**config.mk**
```make
export PLATFORM = asap7
export DESIGN_NAME = video_timing_gen
export DESIGN_NICKNAME = d
export VERILOG_FILES = /design/src/rtl/video_timing_gen.sv
export SDC_FILE = /design/constraint.sdc
export NUM_CORES = 1
export LEC_CHECK = 0
export ABC_AREA = 1
export BUFFER_PORTS_ARGS = -buffer_cell BUFx2_ASAP7_75t_R
export CAP_MARGIN = 20
export CORE_UTILIZATION = 45
export CORNER = BC
export DETAILED_ROUTE_END_ITERATION = 10
export PLACE_DENSITY = 0.65
export REMOVE_ABC_BUFFERS = 1
export SETUP_SLACK_MARGIN = 40.0
export SYNTH_ARGS = -nofsm -noshare
export SYNTH_HDL_FRONTEND = slang
export SYNTH_SLANG_ARGS = --single-unit
export TNS_END_PERCENT = 10
```
**constraint.sdc**
```tcl
# times in ps, capacitances in fF
create_clock -name clk_pixel_in -period 705 [get_ports clk_pixel_in]
set_clock_uncertainty 5 [all_clocks]
set_input_delay 141 -clock clk_pixel_in [delete_from_list [all_inputs] [get_ports clk_pixel_in]]
set_output_delay 141 -clock clk_pixel_in [all_outputs]
set_load 1 [all_outputs]
```
**src/rtl/video_timing_gen.sv**
```systemverilog
// Parametrised raster timing generator: coordinates, sync, active-draw, new-frame strobe and frame count.
// Defining VIDEO_TIMING_GEN_LOOKAHEAD_EN adds lookahead coordinates LOOKAHEAD enabled pixels ahead.
module video_timing_gen #(
    parameter int H_ACTIVE  = 1280,
    parameter int H_FP      = 110,
    parameter int H_SYNC    = 40,
    parameter int H_BP      = 220,
    parameter int V_ACTIVE  = 720,
    parameter int V_FP      = 5,
    parameter int V_SYNC    = 5,
    parameter int V_BP      = 20,
    parameter bit HS_POL    = 1'b1,
    parameter bit VS_POL    = 1'b1,
    parameter int FC_WIDTH  = 6,
    parameter int FC_WRAP   = 60,
    parameter int LOOKAHEAD = 2,
    localparam int H_TOTAL  = H_ACTIVE + H_FP + H_SYNC + H_BP,
    localparam int V_TOTAL  = V_ACTIVE + V_FP + V_SYNC + V_BP,
    localparam int HW       = $clog2(H_TOTAL),
    localparam int VW       = $clog2(V_TOTAL)
) (
    input  logic                clk_pixel_in,
    input  logic                rst_in,
    input  logic                en_in,
    output logic [HW-1:0]       hcount_out,
    output logic [VW-1:0]       vcount_out,
    output logic                hs_out,
    output logic                vs_out,
    output logic                ad_out,
    output logic                nf_out,
    output logic [FC_WIDTH-1:0] fc_out
`ifdef VIDEO_TIMING_GEN_LOOKAHEAD_EN
    ,
    output logic [HW-1:0]       la_hcount_out,
    output logic [VW-1:0]       la_vcount_out
`endif
);

    localparam logic [HW-1:0]       H_LAST   = HW'(H_TOTAL - 1);
    localparam logic [VW-1:0]       V_LAST   = VW'(V_TOTAL - 1);
    localparam logic [FC_WIDTH-1:0] FC_LAST  = FC_WIDTH'(FC_WRAP - 1);
    localparam logic [31:0]         HA       = 32'(H_ACTIVE);
    localparam logic [31:0]         VA       = 32'(V_ACTIVE);
    localparam logic [31:0]         HS_START = 32'(H_ACTIVE + H_FP);
    localparam logic [31:0]         HS_END   = 32'(H_ACTIVE + H_FP + H_SYNC);
    localparam logic [31:0]         VS_START = 32'(V_ACTIVE + V_FP);
    localparam logic [31:0]         VS_END   = 32'(V_ACTIVE + V_FP + V_SYNC);

    if (LOOKAHEAD < 1 || LOOKAHEAD >= H_TOTAL) begin : g_bad_lookahead
        $error("video_timing_gen: LOOKAHEAD out of range");
    end
    if (FC_WRAP < 1 || FC_WRAP > (1 << FC_WIDTH)) begin : g_bad_fc_wrap
        $error("video_timing_gen: FC_WRAP does not fit FC_WIDTH");
    end

    logic [HW-1:0] h_next;
    logic [VW-1:0] v_next;
    logic [31:0]   h_wide;
    logic [31:0]   v_wide;
    logic          ad_next;
    logic          hs_next;
    logic          vs_next;
    logic          nf_next;

    // Flags are decoded from the position the raster is about to enter, so they
    // line up with the coordinates registered on the same edge.
    always_comb begin
        h_next = hcount_out + HW'(1);
        v_next = vcount_out;
        if (hcount_out == H_LAST) begin
            h_next = '0;
            v_next = (vcount_out == V_LAST) ? '0 : vcount_out + VW'(1);
        end
        h_wide  = 32'(h_next);
        v_wide  = 32'(v_next);
        ad_next = (h_wide < HA) && (v_wide < VA);
        hs_next = ((h_wide >= HS_START) && (h_wide < HS_END)) ? HS_POL : ~HS_POL;
        vs_next = ((v_wide >= VS_START) && (v_wide < VS_END)) ? VS_POL : ~VS_POL;
        nf_next = (h_wide == HA) && (v_wide == VA);
    end

    always_ff @(posedge clk_pixel_in or negedge rst_in) begin
        if (!rst_in) begin
            hcount_out <= H_LAST;
            vcount_out <= V_LAST;
            hs_out     <= ~HS_POL;
            vs_out     <= ~VS_POL;
            ad_out     <= 1'b0;
            nf_out     <= 1'b0;
            fc_out     <= '0;
        end else if (en_in) begin
            hcount_out <= h_next;
            vcount_out <= v_next;
            hs_out     <= hs_next;
            vs_out     <= vs_next;
            ad_out     <= ad_next;
            nf_out     <= nf_next;
            if (nf_next) begin
                fc_out <= (fc_out == FC_LAST) ? '0 : fc_out + FC_WIDTH'(1);
            end
        end else begin
            nf_out <= 1'b0;
        end
    end

`ifdef VIDEO_TIMING_GEN_LOOKAHEAD_EN
    localparam logic [HW-1:0] LA_H0 = HW'((LOOKAHEAD - 1) % H_TOTAL);
    localparam logic [VW-1:0] LA_V0 = VW'(((LOOKAHEAD - 1) / H_TOTAL) % V_TOTAL);

    logic [HW-1:0] la_h_next;
    logic [VW-1:0] la_v_next;

    // The lookahead counter is an independent copy of the raster started LOOKAHEAD pixels ahead.
    always_comb begin
        la_h_next = la_hcount_out + HW'(1);
        la_v_next = la_vcount_out;
        if (la_hcount_out == H_LAST) begin
            la_h_next = '0;
            la_v_next = (la_vcount_out == V_LAST) ? '0 : la_vcount_out + VW'(1);
        end
    end

    always_ff @(posedge clk_pixel_in or negedge rst_in) begin
        if (!rst_in) begin
            la_hcount_out <= LA_H0;
            la_vcount_out <= LA_V0;
        end else if (en_in) begin
            la_hcount_out <= la_h_next;
            la_vcount_out <= la_v_next;
        end
    end
`endif

endmodule

```
==> run_results.csv <==
group,metric,value,unit
status,status,"finished clean",
drt,first_pass_iters,3,
grt,grt_overflow,0,
placement,dpl.hpwl,614,um
cts,clk_pin_slew,22,ps
cts,clk_latency,37,ps
setup_path,worstSetupPathDepth,2,
logic_synthesis,synthFlopType,"DFFASRHQNx1",
die,die_w,11.8,um
drt,num_vias,2761,
placement,port-buffer-count,33,
sta,min_period,312,ps
die,die_area,140,sq um
power_and_ir_drop,peakVddDrop,1.34,mV
placement,dp.cells,453,
cts,numCtsBuffers,5,
worst_hold_path,hp-class,"reg -> reg",
cts,cts_root_buffer,"BUFx2",
drt,route.m3.wl,368,um
setup_path,max_stage_delay,69,ps
sta,max_freq,3.20,GHz
drt,wl_m4,58,um
layout,area_growth,10.5,%
layout,final_util,50.7,%
drt,drcViolationCount,0,
setup_path,path_buf_inv,2,
die,die_h,11.8,um
cts,clock_path_buffers,2,
layout,final_cell_mix,"NOR2x1 (52), NAND2x1 (42), BUFx2 (40)",
setup_path,rr_worst_depth,10,
setup_path,end_kind,"output pin",
drt,ant_nets,0,
drt,wirelength,746,um
setup_path,worstSetupPathType,"reg -> out",
logic_synthesis,ys_ff_latch,31,
logic_synthesis,synthCells,335,
die,placement_rows,36,
layout,final_nets,391,
setup_path,crit_chain,"INVx1, BUFx2",
placement,placed_area,47.4,sq um
logic_synthesis,yosysSeqAreaShare,27.0,%
grt,grt_pass1_vias,2571,
logic_synthesis,async_flop_share,100,%
sta,worst_pin_slew,121,ps
drt,wire_per_inst,1.62,um
sta,finalSetupViolations,0,
setup_path,slowest_stage,"DFFASRHQNx1",
sta,timing.final.hold_violations,0,
layout,final_common_cell,"NOR2x1",
die,io_pins,34,
logic_synthesis,yosysWarningCount,1,
sta,rsz0062_at_grt,"no",
setup_path,cp_max_fo,7,
setup_path,required,559,ps
layout,post-route-cell-area,48.2,sq um
setup_path,cp.arrival,166,ps
logic_synthesis,syn_area_per_cell,0.130,sq um
layout,stdcell_count,461,
cts,clkSinkCount,31,
setup_path,crit_family,"flip-flops",
sta,setup-tns-final,0,ps
drt,via_per_inst,5.99,
sta,timing.final.crit_share,44.3,%
sta,hold-worst-slack,45.4,ps
grt,grt_start_max_net_pins,35,
logic_synthesis,yosysUniqueCellTypes,36,
setup_path,worstSetupStartpointType,"register",
grt,grt_pass1_wl,1220,um
die,start_util,45.9,%
drt,m2Wirelength,299,um
placement,place.gp.congestion,0.536,
layout,diodes,0,
drt,drt-initial-drc-count,74,
run,maxCapViolCount,0,
power_and_ir_drop,powerDensity,5270,mW/mm^2
cts,hold_buffers,0,
worst_hold_path,hold_path_depth,3,
sta,slew_violations,0,
cts,ctsResizeCount,0,
die,core,95.0,sq um
logic_synthesis,synthesis.area,43.6,sq um
sta,relSlewSlack,62.3,%
setup_path,regToRegSetupSlack,412,ps
layout,drive_gt1_share,28.0,%
power_and_ir_drop,p_leak,25.4,nW
grt,grt_usage,6.76,%
cts,htree_levels,2,
cts,cts_setup_buffers,0,
cts,cts_tree,"built",
flip-flops by register name, indices dropped and copies added, names as in the netlist:
signal      count
vcount_out     10
nf_out          1
vs_out          1
hs_out          1
hcount_out     11
ad_out          1
fc_out          6
where the power goes:
part / switching [mW] / internal [mW] / leakage [nW]
Sequential: 0.0277 / 0.0604 / 3.28
Combinational: 0.0659 / 0.0545 / 21.6
Clock: 0.0226 / 0.0226 / 0.533
Total: 0.116 / 0.137 / 25.4
final cells by class:
| type | count | area [sq um] |
|---|---|---|
| Sequential cell | 31 | 11.8 |
| Tie cell | 31 | 1.36 |
| Fill cell | 541 | 46.8 |
| Tap cell | 72 | 2.10 |
| Inverter | 49 | 2.64 |
| Multi-Input combinational cell | 237 | 27.2 |
| Clock buffer | 8 | 0.744 |
| Timing Repair Buffer | 33 | 2.41 |
synth_stat cells (all sizes together), types with 2 or more instances:
cell type	instances	area, sq um
AO22	2	0.262
NOR2	60	5.72
NAND2	48	4.55
XOR2	16	2.57
DFFASRHQN	31	11.8
OA21	3	0.306
BUF	17	1.97
AOI21	6	0.700
OAI21	29	3.38
INV	49	2.64
AND3	8	0.816
AND2	9	0.787
NAND3	22	4.05
NOR3	5	1.33
AO21	23	2.01
worst min-delay path: stages, from the launching register on:
cell and delay (ps):
DFFASRHQNx1 40, INVx1 9, NAND2x1 10, OAI21x1 6
per-layer routing:
layer  vias to the layer above  share of wire [%]  global-route usage [%]
M2                        1512                 40                    16.0
M1                        1115                  -                       -
M7                           -                  0                       0
M4                          23                7.8                    1.98
M3                         111                 49                    13.5
M6                           0                  0                       0
M5                           0                2.5                    1.57
path summary, 6_finish.rpt:
path / from / endpoint
setup reg to reg: hcount_out[0] / fc_out[0]
min in group asynchronous: rst_in / vcount_out[1]
hold reg to reg: ad_out / ad_out
setup / recovery: hcount_out[7] / hcount_out[7]
max in group asynchronous: rst_in / vcount_out[7]
hold / removal: ad_out / ad_out
cell families (layout without fill, tap and decap cells):
logic type	count (synthesis)	after routing	synth area share, %
and+or+nand+nor	156	156	40.5
xor gates and xnor gates	17	17	6.26
buffers and inverters	66	90	10.6
AOI/OAI and AO/OA	64	64	15.6
DFF	31	31	27.0
other	1	31	0.100
per-stage QoR:
step	setup WS (ps)	power [mW]
finish	393	0.254
global route	389	0.264
CTS	395	0.256
detailed placement	372	0.211
global placement	374	0.210
floorplan	435	0.186
(Power assumes the default switching activity.)
